**src/rtl/bus_term_pkg.sv**
```systemverilog
// Shared types and defaults for the bus terminal buffer.
// Packet layout: destination ID in the top ID_W bits, payload below.
package bus_term_pkg;

  localparam int PCKG_SZ_D = 16;
  localparam int DEPTH_D   = 8;
  localparam int ID_W_D    = 8;

  typedef struct packed {
    logic [ID_W_D-1:0]           id;
    logic [PCKG_SZ_D-ID_W_D-1:0] payload;
  } pkt_t;

  function automatic int cnt_w(input int depth);
    return $clog2(depth + 1);
  endfunction

endpackage

```
**src/rtl/sync_fwft_fifo.sv**
```systemverilog
// First-word fall-through FIFO with a separate occupancy count.
// Emits single-cycle overflow/underflow pulses for the owner to latch.
module sync_fwft_fifo
  import bus_term_pkg::*;
#(
  parameter int W     = 16,
  parameter int DEPTH = 8
) (
  input  logic                    clk,
  input  logic                    rst,
  input  logic                    wr,
  input  logic [W-1:0]            wdata,
  input  logic                    rd,
  output logic [W-1:0]            rdata,
  output logic                    nempty,
  output logic                    full,
  output logic [cnt_w(DEPTH)-1:0] cnt,
  output logic                    acc,
  output logic                    ovf_p,
  output logic                    udf_p
);

  localparam int AW = $clog2(DEPTH);
  localparam int CW = cnt_w(DEPTH);

  logic [W-1:0]  mem [DEPTH];
  logic [AW-1:0] wp, rp;
  logic          empty, rd_ok;

  assign empty  = (cnt == '0);
  assign full   = (cnt == CW'(DEPTH));
  assign nempty = !empty;

  // A read while full frees a slot in the same cycle.
  assign rd_ok = rd && !empty;
  assign acc   = wr && (!full || rd);
  assign ovf_p = wr && full && !rd;
  assign udf_p = rd && empty;

  assign rdata = empty ? '0 : mem[rp];

  always_ff @(posedge clk or posedge rst) begin
    if (rst) begin
      wp  <= '0;
      rp  <= '0;
      cnt <= '0;
    end else begin
      if (acc)   wp <= wp + 1'b1;
      if (rd_ok) rp <= rp + 1'b1;
      unique case ({acc, rd_ok})
        2'b10:   cnt <= cnt + 1'b1;
        2'b01:   cnt <= cnt - 1'b1;
        default: ;
      endcase
    end
  end

  always_ff @(posedge clk) begin
    if (acc) mem[wp] <= wdata;
  end

endmodule

```
**src/rtl/bus_term_fifo.sv**
```systemverilog
// Per-terminal TX/RX buffer between host and one bus arbiter port.
// Optional destination-ID check enabled by BUS_TERM_ID_CHECK_EN.
module bus_term_fifo
  import bus_term_pkg::*;
#(
  parameter int PCKG_SZ = PCKG_SZ_D,
  parameter int DEPTH   = DEPTH_D,
  parameter int ID_W    = ID_W_D,
  parameter int TERM_ID = 0
) (
  input  logic                    clk,
  input  logic                    reset,
  input  logic                    wr_en,
  input  logic [PCKG_SZ-1:0]      wr_data,
  output logic                    tx_full,
  output logic [cnt_w(DEPTH)-1:0] tx_cnt,
  output logic                    pndng,
  output logic [PCKG_SZ-1:0]      D_pop,
  input  logic                    pop,
  input  logic                    push,
  input  logic [PCKG_SZ-1:0]      D_push,
  input  logic                    rx_rd,
  output logic [PCKG_SZ-1:0]      rx_data,
  output logic                    rx_vld,
  output logic [cnt_w(DEPTH)-1:0] rx_cnt,
  output logic                    ovf,
  output logic                    udf,
  output logic                    id_err,
  input  logic                    err_clr
);

  logic tx_acc, tx_ovf, tx_udf;
  logic rx_acc, rx_ovf, rx_udf;
  logic rx_full;

  sync_fwft_fifo #(.W(PCKG_SZ), .DEPTH(DEPTH)) u_tx (
    .clk   (clk),
    .rst   (reset),
    .wr    (wr_en),
    .wdata (wr_data),
    .rd    (pop),
    .rdata (D_pop),
    .nempty(pndng),
    .full  (tx_full),
    .cnt   (tx_cnt),
    .acc   (tx_acc),
    .ovf_p (tx_ovf),
    .udf_p (tx_udf)
  );

  sync_fwft_fifo #(.W(PCKG_SZ), .DEPTH(DEPTH)) u_rx (
    .clk   (clk),
    .rst   (reset),
    .wr    (push),
    .wdata (D_push),
    .rd    (rx_rd),
    .rdata (rx_data),
    .nempty(rx_vld),
    .full  (rx_full),
    .cnt   (rx_cnt),
    .acc   (rx_acc),
    .ovf_p (rx_ovf),
    .udf_p (rx_udf)
  );

  logic unused_acc;
  assign unused_acc = tx_acc ^ rx_full;

  // Set wins over err_clr in the same cycle.
  always_ff @(posedge clk or posedge reset) begin
    if (reset) begin
      ovf <= 1'b0;
      udf <= 1'b0;
    end else begin
      ovf <= tx_ovf | rx_ovf | (ovf & ~err_clr);
      udf <= tx_udf | rx_udf | (udf & ~err_clr);
    end
  end

`ifdef BUS_TERM_ID_CHECK_EN
  logic id_set;
  assign id_set = rx_acc &&
    (D_push[PCKG_SZ-1 -: ID_W] != ID_W'(TERM_ID));

  always_ff @(posedge clk or posedge reset) begin
    if (reset) id_err <= 1'b0;
    else       id_err <= id_set | (id_err & ~err_clr);
  end
`else
  logic unused_id;
  assign unused_id = ^{rx_acc, ID_W'(TERM_ID)};
  assign id_err    = 1'b0;
`endif

endmodule

```
**config.mk**
```make
export PLATFORM = ihp-sg13g2
export DESIGN_NAME = bus_term_fifo
export DESIGN_NICKNAME = d
export VERILOG_FILES = /design/src/rtl/bus_term_pkg.sv /design/src/rtl/sync_fwft_fifo.sv /design/src/rtl/bus_term_fifo.sv
export SDC_FILE = /design/constraint.sdc
export NUM_CORES = 1
export LEC_CHECK = 0
export BUFFER_PORTS_ARGS = -buffer_cell sg13g2_buf_1
export CORE_MARGIN = 20
export CORE_UTILIZATION = 60
export CTS_CLUSTER_DIAMETER = 120
export DETAILED_ROUTE_END_ITERATION = 10
export PLACE_DENSITY_LB_ADDON = 0.15
export SYNTH_ARGS = -nofsm -noshare
export SYNTH_HDL_FRONTEND = slang
export SYNTH_SLANG_ARGS = --single-unit
```
**constraint.sdc**
```tcl
create_clock -name clk -period 1.7 [get_ports clk]
set_input_delay 0.34 -clock clk [delete_from_list [all_inputs] [get_ports clk]]
set_output_delay 0.34 -clock clk [all_outputs]
set_load 0.1 [all_outputs]
```
# Word-level counts from Yosys, hierarchy flattened
# Memory sizes are Yosys's and may differ from the RTL's.
# Index checks and enable logic that the tools add are counted.
# Widths: inputs -> output; s select.
[classes]
eq_ne = 6
addsub = 8
n_reduce_logical = 22
bitwise_logic = 7
muxes = 8
[op_table]
columns = ["cell", "count"]
rows = [
  ["$mux 16", 2],
  ["$pmux 4 s2", 2],
  ["$add 3x1->3 const B", 4],
  ["$logic_and 1x1->1", 10],
  ["$add 4x1->4 const B", 2],
  ["$eq 4x4->1 const B", 2],
  ["$logic_not 4->1", 2],
  ["$sub 4x1->4 const B", 2],
  ["$logic_not 1->1", 6],
  ["$eq 2x1->1 const B", 2],
  ["$eq 2x2->1 const B", 2],
  ["$mux 1", 4],
  ["$or 1x1->1", 4],
  ["$reduce_bool 2->1", 2],
  ["$and 1x1->1", 2],
  ["$logic_or 1x1->1", 2],
  ["$not 1->1", 1],
]
[word_totals]
ramBits = 256
memories = 2
elab_cells = 61
reg_bits = 22
[mem_list]
columns = ["name", "depth", "width", "rd", "rd_clocked_by_memory_dff", "wr", "line", "text"]
rows = [
  ["u_rx.mem", 8, 16, 1, 0, 1, "sync_fwft_fifo.sv:26", "logic [W-1:0] mem [DEPTH];"],
  ["u_tx.mem", 8, 16, 1, 0, 1, "sync_fwft_fifo.sv:26", ""],
]

# Longest topological paths before layout
# Gate-level depths: netlist of the first run.
[logic_depth]
ltp_word = 6
depth_mapped = 8

# Cells and area by module
# A second synthesis of the first run with hierarchy kept.
[hier_totals]
hier_cells = 899
area_unflattened_um2 = 24001.2
[modules_own_cells]
columns = ["mod", "instances", "area_each_um2", "cells_each", "seq_area_each_um2"]
rows = [
  ["sync_fwft_fifo", 2, 11914.4, 444, 6760.5],
  ["bus_term_fifo", 1, 172.4, 11, 98.0],
]

# Worst setup path after synthesis of the first run
# Ideal clock, no wire load.
[synth_path]
kind = "register -> register"
start = "register u_tx.cnt[3]"
end = "register u_tx.cnt[0]"
setup_ns = 0.132
path_stages_with_launch = 6
n_path_buf = 1
arrival_ns = 2.045
setup_slack_ns = -0.477
path_cell_list = "dfrbpq_1 > buf_8 > nand2b_2 > nor3_1 > or4_1 > nand4_1"
[synth_between]
elab_chain_len = 6
word_cells_on_any_way = 11
[synth_rtl]
columns = ["item", "line", "text"]
rows = [
  ["start, declared", "sync_fwft_fifo.sv:17", "output logic [cnt_w(DEPTH)-1:0] cnt,"],
  ["start signal, assigned", "sync_fwft_fifo.sv:51", "2'b10: cnt <= cnt + 1'b1;"],
  ["start signal, assigned", "sync_fwft_fifo.sv:52", "2'b01: cnt <= cnt - 1'b1;"],
  ["$eq 4x4->1 (*)", "sync_fwft_fifo.sv:31", "assign full = (cnt == CW'(DEPTH));"],
  ["net tx_full", "bus_term_fifo.sv:15", "output logic tx_full,"],
  ["$logic_not 1->1 (*)", "sync_fwft_fifo.sv:36", "assign acc = wr && (!full || rd);"],
  ["$logic_or 1x1->1 (*)", "sync_fwft_fifo.sv:36", ""],
  ["$logic_and 1x1->1 (*)", "sync_fwft_fifo.sv:36", ""],
  ["$eq 2x1->1 or $eq 2x2->1 (tied branches)", "sync_fwft_fifo.sv:50", "unique case ({acc, rd_ok})"],
  ["$pmux 4 s2 or $reduce_bool 2->1 (tied branches)", "n/a", ""],
]
# Mark *: on every way through the listed nets, which the timed path passes. The rest lies on a longest branch.
# A chain may end at the register's enable or synchronous reset.

# Worst setup path after layout of the first run
[layout_path]
start = "register u_tx.rp[0]"
end = "output D_pop[13]"
[layout_between]
elab_chain_len = 2
[layout_rtl]
columns = ["item", "line", "text"]
rows = [
  ["start, declared", "sync_fwft_fifo.sv:27", "logic [AW-1:0] wp, rp;"],
  ["start signal, assigned", "sync_fwft_fifo.sv:49", "if (rd_ok) rp <= rp + 1'b1;"],
  ["$mem_v2 8x16", "n/a", ""],
  ["$mux 16", "sync_fwft_fifo.sv:40", "assign rdata = empty ? '0 : mem[rp];"],
  ["end, declared", "bus_term_fifo.sv:18", "output logic [PCKG_SZ-1:0] D_pop,"],
]
# Every way passes these cells.

==> results of run 1 <==
area by class of cell:
cell class / instances / area (um2) / area share, %
Clock inverter: 1 / 7.258 / 0.02494
Inverter: 43 / 264.9 / 0.9103
Multi-Input combinational cell: 470 / 8751 / 30.07
Clock buffer: 49 / 2027 / 6.964
Sequential cell: 278 / 13640 / 46.87
Timing Repair Buffer: 211 / 2547 / 8.754
Tie cell: 257 / 1865 / 6.409
sequential cells by signal, summed over array words and instances, names as in the netlist:
register	flops
u_rx.mem	128
u_tx.mem	128
u_rx.cnt	4
u_tx.cnt	4
u_rx.rp	3
u_rx.wp	3
u_tx.rp	3
u_tx.wp	3
ovf	1
udf	1
metrics by stage:
stage                     power [mW]  cell area [um2]  std cells  setup WS (ns)  setup TNS (ns)
after floorplan                23.35            25670       1153        0.02535               0
after global placement         26.76            26580       1238        -0.2981          -4.314
after detailed placement       26.98            26580       1238        -0.2376          -3.250
after CTS                      32.97            28860       1301      -0.003150       -0.003150
after global routing           34.38            29100       1309       -0.06450         -0.7207
final                          33.19            29100       1309        0.02708               0
how the worst max path moves through the flow:
stage | startpoint | to | slack [ns] | cells past startpoint
floorplan | u_rx.cnt[0] | rx_data[11] | 0.03 | 8
global placement | wr_en | u_tx.mem[1][7] | -0.30 | 6
detailed placement | wr_en | u_tx.mem[1][9] | -0.24 | 6
CTS | u_tx.rp[0] | D_pop[13] | -0.003 | 5
global route | u_tx.rp[0] | D_pop[13] | -0.06 | 5
finish | u_tx.rp[0] | D_pop[13] | 0.03 | 5
metal layers:
layer,vias to the layer above,wire (um)
Metal5,-,21
Metal4,3,288
Metal3,81,18340
Metal2,3423,21190
Metal1,4091,-
Yosys cell counts, drive strengths merged:
library cell	number
dfrbpq	278
xnor2	10
nand2b	10
nor2	10
nand3b	3
mux2	261
a22oi	37
tielo	1
and4	1
xor2	2
mux4	64
or4	4
inv	43
a21oi	5
tiehi	1
or3	2
nor4	12
a21o	1
and2	2
nand3	9
nand4	4
nor3	8
o21ai	12
nor2b	6
buf	105
nand2	7
placed cells by master (no fill, tap or decap), drive strengths merged, types with 9 or more instances in the layout:
cell / count
a22oi: 37
xnor2: 10
mux2: 261
o21ai: 12
dfrbpq: 278
nand3: 9
nand2b: 10
nor4: 12
buf: 260
inv: 44
mux4: 64
tiehi: 256
nor2: 10
cells by family after synthesis:
family | count (synthesis) | synth area share, %
other | 2 | 0.06112
muxes | 325 | 30.21
buffers and inverters | 148 | 5.929
and+or+nand+nor | 78 | 3.324
DFF | 278 | 57.35
xor gates and xnor gates | 12 | 0.7335
AOI/OAI and AO/OA | 55 | 2.393
power by group through the flow:
stage | clock network [mW] | logic [mW] | registers [mW]
3_5_place_dp | 0 | 12.3 | 14.7
6_report | 5.72 | 12.9 | 14.6
2_1_floorplan | 0 | 8.99 | 14.4
3_3_place_gp | 0 | 12.2 | 14.6
5_1_grt | 5.96 | 13.6 | 14.8
4_1_cts | 5.75 | 12.6 | 14.6
timing repair:
action                                  4_1_cts  5_1_grt
setup buffers                                13       10
gates resized for setup                      22       27
endpoints found under the setup margin       45       45
pin swaps                                     7       15
==> summary.md, run 1 <==
| Metric | Value |
|---|---|
| Status | `completed` |
| Die width | `roughly 240 um` |
| Leakage | `between 800 and 900 nW` |
| Hold Path Sink | `udf` |
| Final number of hold-violating endpoints | `0` |
| Grt Metal3 use | `between 10% and 20%` |
| Metal4 global-route usage | `0%` |
| Worst-Skew Late Latency | `~0.31 ns` |
| WL/cell | `30.43 um` |
| Critical path class | `flip-flop to primary output` |
| Post-route ant nets | `0` |
| Hold depth | `2` |
| Mapped Area | `23750 um2` |
| Endpoints failing setup | `0` |
| Die area | `57100 um2` |
| DP HPWL | `between 20000 and 30000 um` |
| CTS tree | `done` |
| Slowest CP cell | `dfrbpq_2` |
| Worst-path clk slew | `roughly 0.03 ns` |
| Busiest layer in global routing | `Metal2` |
| R2R depth | `8` |
| Max-capacitance violation count | `0` |
| Row count | `slightly above 50` |
| Die height | `roughly 240 um` |
| Worst EP arrival | `approximately 1.3 ns` |
| Sequential share of power | `a little over two fifths` |
| Initial antenna violation count | `0` |
| Top-area cell type share of the netlist area | `57.35%` |
| Final #Nets | `between 1000 and 1500` |
| First-pass GRT wire length | `between 60000 and 70000 um` |
| Fin crit share | `98.41%` |
| R2R Setup Slk | `~0.10 ns` |
| CTS max path bufs | `3` |
| Iter 0 DRT Violations | `between 300 and 400` |
| Post-Syn Instances | `~900` |
| Diode count | `0` |
| Syn_area_per_cell | `between 20 and 30 um2` |
| Vias in the first global route | `around 8600` |
| Synth area leaders | `dfrbpq_1 (57%), mux2_1 (20%), mux4_1 (10%)` |
| Crit-path max FO | `7` |
| PortBufs | `83` |
| Cell Int Power | `23.53 mW` |
| Req. time, crit path | `roughly 1.4 ns` |
| Clock sink count | `around 280` |
| Switching power | `9.655 mW` |
| Num ports | `85` |
| Fmax | `between 500 and 600 MHz` |
| Worst-Margin Slew | `about 0.57 ns` |
| Syn. warnings | `1` |
| Worst hold path startpoint | `err_clr` |
| Area delta synth->final | `22.54%` |
| Detailed-route DRC error count | `0` |
| Comb power frac | `slightly below 40%` |
| Inserted tap cell count | `0` |
| Sw Share | `a little under 30%` |
| Minimum clock period | `around 1.7 ns` |
| Clock share of power | `roughly 17%` |
| Root buffer cell | `buf_8` |
| WL final | `39840 um` |
| CP startpoint kind | `flip-flop` |
| Critical R2R Launch | `u_rx.cnt[0]` |
| Metal2 usage | `between 20% and 30%` |
| Finished Core Util | `about 76%` |
| GRT overflow | `0` |
| Netlist cell types | `31` |
| Seq/Total Area, Yosys | `between 50% and 60%` |
| DR vias/cell | `around 5.8` |
| H-Tree Depth | `3` |
| GP Congestion | `approximately 0.5` |
| All-Layer GR Usage | `9.001%` |
| Crit path cell chain | `buf_4, mux4_1, a22oi_1, inv_1, buf_8` |
| Peak supply drop | `roughly 0.014 V` |
| Crit-path max cell delay | `between 0.2 and 0.3 ns` |
| Fillers | `1421` |
| Max-fanout violation count | `0` |
| Unrepaired setup endpoints after global routing | `true` |
| Delay-heaviest family, CP | `buffers and inverters` |
| Largest net degree at the start of global routing | `9` |
| Crit. End Element | `primary output` |
| Worst r2r dst | `u_rx.mem[7][3]` |
| FF+latch count, synth | `around 280` |
| Via count | `7598` |
| Slew HR | `between 70% and 80%` |
| Worst Path Buf+Inv | `3` |
| WHS | `0.2174 ns` |
| Power Dens Cells | `1140 nW/um2` |
| Pins over their slew limit | `0` |
| Fin Clk Skew | `~0.0057 ns` |
| Ratio of cells with drive above 1 in the final layout | `around 14%` |
| CTS buffer count | `44` |
| HP Class | `primary input to flip-flop` |
| Drt pass-1 iters | `4` |
| Starting density of the core | `61.99%` |
| Core region area | `around 38000 um2` |
| Top cell type by total area after synthesis | `dfrbpq_1` |
| CTS Hold Bufs | `0` |
Note: power is estimated with default switching activity, not from simulation.
==> run 2, diff against run 1 <==
SYNTH_HIERARCHICAL = 1   (was unset)
==> summary.md, run 2 <==
| Metric | Value |
|---|---|
| Post-route ant nets | `0 (unchanged)` |
| Synth area leaders | `dfrbpq_1 (57%), mux2_1 (18%), mux4_1 (10%)` |
| Req. time, crit path | `1.36 ns (about the same)` |
| GRT overflow | `0 (unchanged)` |
| WL/cell | `29.53 um (-3.0%)` |
| GP Congestion | `0.4865 (-1.6%)` |
| Detailed-route DRC error count | `0 (unchanged)` |
| CTS tree | `done` |
| Syn. warnings | `5 (+4)` |
| Metal3 routed WL | `15650 um (-15%)` |
| Area delta synth->final | `21.07%` |
| Metal2 WL | `21750 um (+2.7%)` |
| Worst-Skew Late Latency | `0.31 ns (about the same)` |
| Largest registers | `u_rx/mem: 128 flops, u_tx/mem: 128 flops` |
| XOR/XNOR Fraction of Synth Area | `0.7257% (-0.0078 points)` |
| Iter 0 DRT Violations | `382 (+26%)` |
| Worst-path clk slew | `0.03 ns (about the same)` |
| Endpoints failing setup | `0 (unchanged)` |
| Starting density of the core | `61.15% (-0.84 points)` |
| Fin Clk Skew | `0.008216 ns (+0.002478 ns)` |
| Vias in the first global route | `8254 (-3.7%)` |
| Power Dens Cells | `1150 nW/um2 (+0.87%)` |
| Worst EP arrival | `1.32 ns (about the same)` |
| Simple-Gate Fraction of Synth Area | `3.447% (+0.12 points)` |
| Ratio of cells with drive above 1 in the final layout | `14.84% (+1.1 points)` |
| Max-capacitance violation count | `0 (unchanged)` |
| Count leader, synth | `dfrbpq_1` |
| H-Tree Depth | `3 (unchanged)` |
| Routed Metal4 length | `813 um (+180%)` |
| Top-area cell type share of the netlist area | `56.74% (-0.61 points)` |
| Seq/Total Area, Yosys | `56.74% (-0.61 points)` |
| Crit-path max FO | `5 (-2)` |
| Placed instance count | `1226 (-0.97%)` |
| Fmax | `602.9 MHz (+0.86%)` |
| Die width | `240.0 um (+0.44%)` |
| Syn_area_per_cell | `26.70 um2 (+0.96%)` |
| Commonest non-fill, non-tap cell in the layout | `dfrbpq_1` |
| Pins over their slew limit | `0 (unchanged)` |
| Synth top cells by count | `dfrbpq_1 (278), mux2_1 (244), mux4_1 (64)` |
| Mux cell area share after synthesis | `29.60% (-0.61 points)` |
| Critical path class | `flip-flop to primary output` |
| Synthesized-area fraction occupied by ao, oa, aoi and oai cells | `2.655% (+0.26 points)` |
| Final #Nets | `1329 (-1.1%)` |
| Fin Setup TNS | `0 ns (unchanged)` |
| CP startpoint kind | `flip-flop` |
| PortBufs | `83 (unchanged)` |
| Netlist cell types | `36 (+16%)` |
| Clock sink count | `278 (unchanged)` |
| Power Total | `33.43 mW (+0.72%)` |
| Die area | `57600 um2 (+0.89%)` |
| Worst Setup Slack, final | `0.04127 ns (+0.01420 ns)` |
| Max-fanout violation count | `0 (unchanged)` |
| Peak supply drop | `0.02128 V (+48%)` |
| Mapped Area | `24000 um2 (+1.1%)` |
| Drt pass-1 iters | `4 (unchanged)` |
| WL final | `38210 um (-4.1%)` |
| Die height | `240.0 um (+0.44%)` |
| Via count | `7593 (-0.066%)` |
| First-pass GRT wire length | `58920 um (-3.2%)` |
| Minimum clock period | `1.659 ns (-0.01420 ns)` |
| Largest family of logic cells by synthesized area | `multiplexers` |
| Finished Core Util | `74.04% (-1.9 points)` |
| Core region area | `39250 um2 (+2.5%)` |
| Most frequent cells in the layout | `dfrbpq_1 (271), tiehi (256), mux2_1 (244)` |
| Inserted tap cell count | `0 (unchanged)` |
| Leakage | `898.4 nW (+8.6%)` |
| Slew HR | `82.40% (+5.0 points)` |
| Fin crit share | `97.57% (-0.84 points)` |
| Diode count | `0 (unchanged)` |
| Largest net degree at the start of global routing | `9 (unchanged)` |
| Post-Syn Instances | `899 (+0.11%)` |
| FF+latch count, synth | `278 (unchanged)` |
| Final number of hold-violating endpoints | `0 (unchanged)` |
| All-Layer GR Usage | `8.668% (-0.33 points)` |
| Worst-Margin Slew | `0.4413 ns (-0.1258 ns)` |
| Row count | `52 (+2.0%)` |
| CTS max path bufs | `3 (unchanged)` |
| HP Class | `primary input to flip-flop` |
| Root buffer cell | `buf_8` |
| Cell Count, Final, Fillers Out | `1294 (-1.1%)` |
| DP HPWL | `28280 um (-0.81%)` |
| Crit. End Element | `primary output` |
| Main flop type after synthesis | `dfrbpq_1` |
| Initial antenna violation count | `0 (unchanged)` |
| Status | `completed` |
| Num ports | `85 (unchanged)` |
| Unrepaired setup endpoints after global routing | `true` |
| Post-Place Setup Slack | `0.05985 ns (+0.2974 ns)` |
| Top cell type by total area after synthesis | `dfrbpq_1` |
| CTS buffer count | `44 (unchanged)` |
| DR vias/cell | `5.868 (+1.1%)` |
==> run 2: cell types whose count changed after synthesis, moves of 7 or more <==
cell	change
buf_4	-8
nand3b_1	+7
mux2_2	+12
nor4_1	-7
mux2_1	-17
nand2_1	+7
==> run 2: final timing paths <==
kind	start	end	slack, ns	depth (start not counted)
setup reg to reg	u_tx/cnt[0]	u_tx/mem[3][7]	0.24	6
hold / removal	err_clr	udf	0.20	2
max in group asynchronous	reset	u_rx/wp[1]	1.09	3
min in group asynchronous	reset	udf	0.28	2
setup / recovery	u_rx/cnt[2]	rx_data[11]	0.04	6
hold reg to reg	udf	udf	0.29	2
==> run 2: where the power goes <==
part	internal, mW	switching, mW
clock network	3.80	1.89
logic	6.61	6.55
registers	13.4	1.22
==> run 2: cell families (layout without fill, tap and decap cells) <==
group / after synthesis / after routing
buf+inv: 144 / 285
other cells: 3 / 257
mux: 320 / 320
xor+xnor: 12 / 12
simple gates: 82 / 82
compound gates: 60 / 60
flops: 278 / 278
==> run 2: layout make-up <==
class | instances | area [um2]
sequential | 278 | 13630
clock buffer | 49 | 2027
fill | 1478 | 10190
inverter | 41 | 268.5
timing repair buffer | 194 | 2504
multi-input combinational | 474 | 8756
clock inverter | 1 | 7.258
tie | 257 | 1865
==> run 2: repair_timing <==
action                                  4_1_cts  5_1_grt
pin swaps                                     7       14
endpoints found under the setup margin       32       31
resized for setup                            19       24
hold endpoints to repair                      0        0
setup buffers                                12        7
hold buffers                                  0        0
==> run 2: worst max-delay path, cell delays in order, from the launching register on <==
cell      delay [ns]
dfrbpq_2        0.20
nor4_2          0.24
nor2_2          0.14
buf_8           0.11
a22oi_1         0.15
inv_2           0.06
buf_8           0.11
==> run 2: routing by layer <==
| metal | vias to the layer above | track usage [%] | part of all wire [%] |
|---|---|---|---|
| Metal5 | - | 0 | 0.0079 |
| Metal4 | 2 | 0 | 2.1 |
| Metal3 | 103 | 12.91 | 41 |
| Metal2 | 3445 | 22.85 | 57 |
| Metal1 | 4043 | - | - |
==> run 2: stage by stage <==
stage               hold slack, ns  area (um2)
floorplan                   0.2637       25890
CTS                         0.1739       28780
finish                      0.1971       29060
detailed placement          0.2786       26550
global placement            0.2756       26540
global route                0.1616       29060
==> run 3, diff against run 2 <==
CELL_PAD_IN_SITES_DETAIL_PLACEMENT = 1   (was unset)
CELL_PAD_IN_SITES_GLOBAL_PLACEMENT = 2   (was unset)
CORE_UTILIZATION = 46   (was 60)
==> summary.md, run 3 (synthesized netlist as in run 2, its figures left out) <==
| Metric | Value |
|---|---|
| Worst EP arrival | `1.35 ns (+0.03 ns)` |
| Fin Setup TNS | `0 ns (unchanged)` |
| PortBufs | `83 (unchanged)` |
| All-Layer GR Usage | `7.438% (-1.2 points)` |
| Worst-path clk slew | `0.03 ns (about the same)` |
| Final #Nets | `1338 (+0.68%)` |
| Post-route ant nets | `0 (unchanged)` |
| Routed Metal4 length | `106 um (-87%)` |
| CP startpoint kind | `flip-flop` |
| Largest net degree at the start of global routing | `9 (unchanged)` |
| Initial antenna violation count | `0 (unchanged)` |
| Fin Clk Skew | `0.008390 ns (+0.0001737 ns)` |
| Iter 0 DRT Violations | `228 (-40%)` |
| Design area | `29160 um2 (+0.33%)` |
| WL final | `40830 um (+6.9%)` |
| Die height | `268.4 um (+12%)` |
| Diode count | `0 (unchanged)` |
| Inserted tap cell count | `0 (unchanged)` |
| Metal3 routed WL | `17210 um (+10%)` |
| Core region area | `50850 um2 (+30%)` |
| Root buffer cell | `buf_8` |
| Worst hold path startpoint | `err_clr` |
| Worst r2r dst | `u_tx/mem[1][14]` |
| HP Class | `primary input to flip-flop` |
| Starting density of the core | `47.20% (-14 points)` |
| Drt pass-1 iters | `4 (unchanged)` |
| Commonest non-fill, non-tap cell in the layout | `dfrbpq_1` |
| Die width | `268.4 um (+12%)` |
| Pins over their slew limit | `0 (unchanged)` |
| Crit. End Element | `primary output` |
| Peak supply drop | `0.01863 V (-12%)` |
| Clock sink count | `278 (unchanged)` |
| Endpoints failing setup | `0 (unchanged)` |
| Power Dens Cells | `1147 nW/um2 (-0.31%)` |
| Critical R2R Launch | `u_tx/cnt[1]` |
| Vias in the first global route | `8821 (+6.9%)` |
| DR vias/cell | `5.807 (-1.0%)` |
| Placement-stage cell area | `26590 um2 (+0.18%)` |
| Row count | `59 (+13%)` |
| Max Used Layer | `Metal4` |
| R2R depth | `7 (+1)` |
| Hold Path Sink | `ovf` |
| Critical path class | `flip-flop to primary output` |
| Fin crit share | `99.27% (+1.7 points)` |
| Max-capacitance violation count | `0 (unchanged)` |
| Hold depth | `2 (unchanged)` |
| Req. time, crit path | `1.36 ns (about the same)` |
| Detailed-route DRC error count | `0 (unchanged)` |
| Die area | `72050 um2 (+25%)` |
| Max-fanout violation count | `0 (unchanged)` |
| Worst-Skew Late Latency | `0.30 ns (about the same)` |
| CTS max path bufs | `3 (unchanged)` |
| CTS Hold Bufs | `0 (unchanged)` |
| CTS buffer count | `44 (unchanged)` |
| Metal2 WL | `23520 um (+8.1%)` |
| Num ports | `85 (unchanged)` |
| First-pass GRT wire length | `63150 um (+7.2%)` |
| Leakage | `1490 nW (+66%)` |
| Via count | `7567 (-0.34%)` |
| CTS tree | `done` |
| DP HPWL | `30300 um (+7.1%)` |
| H-Tree Depth | `3 (unchanged)` |
| R2R Setup Slk | `0.20 ns (-0.04 ns)` |
| Fmax | `592.5 MHz (-1.7%)` |
| Minimum clock period | `1.688 ns (+0.02890 ns)` |
| Largest registers | `u_rx/mem: 128 flops, u_tx/mem: 128 flops` |
| WL/cell | `31.34 um (+6.1%)` |
| Ratio of cells with drive above 1 in the final layout | `15.81% (+0.97 points)` |
| Area delta synth->final | `21.47%` |
| Worst-Margin Slew | `0.4379 ns (-0.003404 ns)` |
| Power Total | `33.43 mW (about the same)` |
| Crit-path max FO | `5 (unchanged)` |
| Slew HR | `82.53% (+0.14 points)` |
| GRT overflow | `0 (unchanged)` |
| Final number of hold-violating endpoints | `0 (unchanged)` |
| GP Congestion | `0.4803 (-1.3%)` |
| Most frequent cells in the layout | `dfrbpq_1 (272), tiehi (256), mux2_1 (244)` |
| Unrepaired setup endpoints after global routing | `true` |
| Status | `completed` |
[run 3: cell types whose count changed in the layout (fill, tap and decap cells not counted), sizes merged]
cell,before,now
buf,243,252
[run 3: layer usage]
metal	vias to the layer above	GRT usage, %
Metal2	3479	19.09
Metal1	4068	-
Metal5	-	0
Metal4	0	0
Metal3	20	11.46
[run 3: through the flow]
step	utilization (%)	setup WS, ns	instances	hold WS, ns
5_1_grt	57.34	-0.1045	1303	0.1841
2_1_floorplan	-	0.01668	1153	0.2637
3_3_place_gp	52.30	0.09517	1233	0.2767
3_5_place_dp	52.30	0.09949	1233	0.2782
6_report	57.34	0.01238	1303	0.2070
4_1_cts	56.76	-0.02932	1293	0.1768
[run 3: area by class of cell]
class / count / area, um2
inverters: 41 / 270.3
repair buffers: 203 / 2595
flip-flops and latches: 278 / 13630
clock buffers: 49 / 2027
fillers: 2858 / 21690
tie cells: 257 / 1865
multi-input cells: 474 / 8762
clock inverters: 1 / 7.258
[run 3: repair_timing]
item | in CTS | in global routing
setup endpoints to repair | 32 | 35
endpoints found under the hold margin | 0 | 0
gates resized for setup | 30 | 24
setup buffers | 12 | 10
pin swaps | 7 | 14
[run 3: worst max-delay path, stage by stage (launching register included)]
cell      delay [ns]
dfrbpq_2        0.18
nor4_2          0.24
nor2_2          0.16
buf_1           0.10
a22oi_1         0.15
inv_1           0.09
buf_8           0.12
[run 3: report_power, final]
group / internal, mW / total [mW] / switching, mW
sequential: 13.4 / 14.6 / 1.21
clock: 3.80 / 5.73 / 1.93
combinational: 6.58 / 13.1 / 6.55
[run 3: worst max path at each step]
stage | from | to | slack, ns
CTS | u_rx/rp[0] | rx_data[8] | -0.03
finish | u_rx/cnt[2] | rx_data[15] | 0.01
global route | u_rx/cnt[2] | rx_data[4] | -0.10
detailed placement | rx_rd | u_rx/mem[6][12] | 0.1
global placement | push | u_rx/mem[6][8] | 0.1
floorplan | u_tx/cnt[3] | D_pop[4] | 0.02
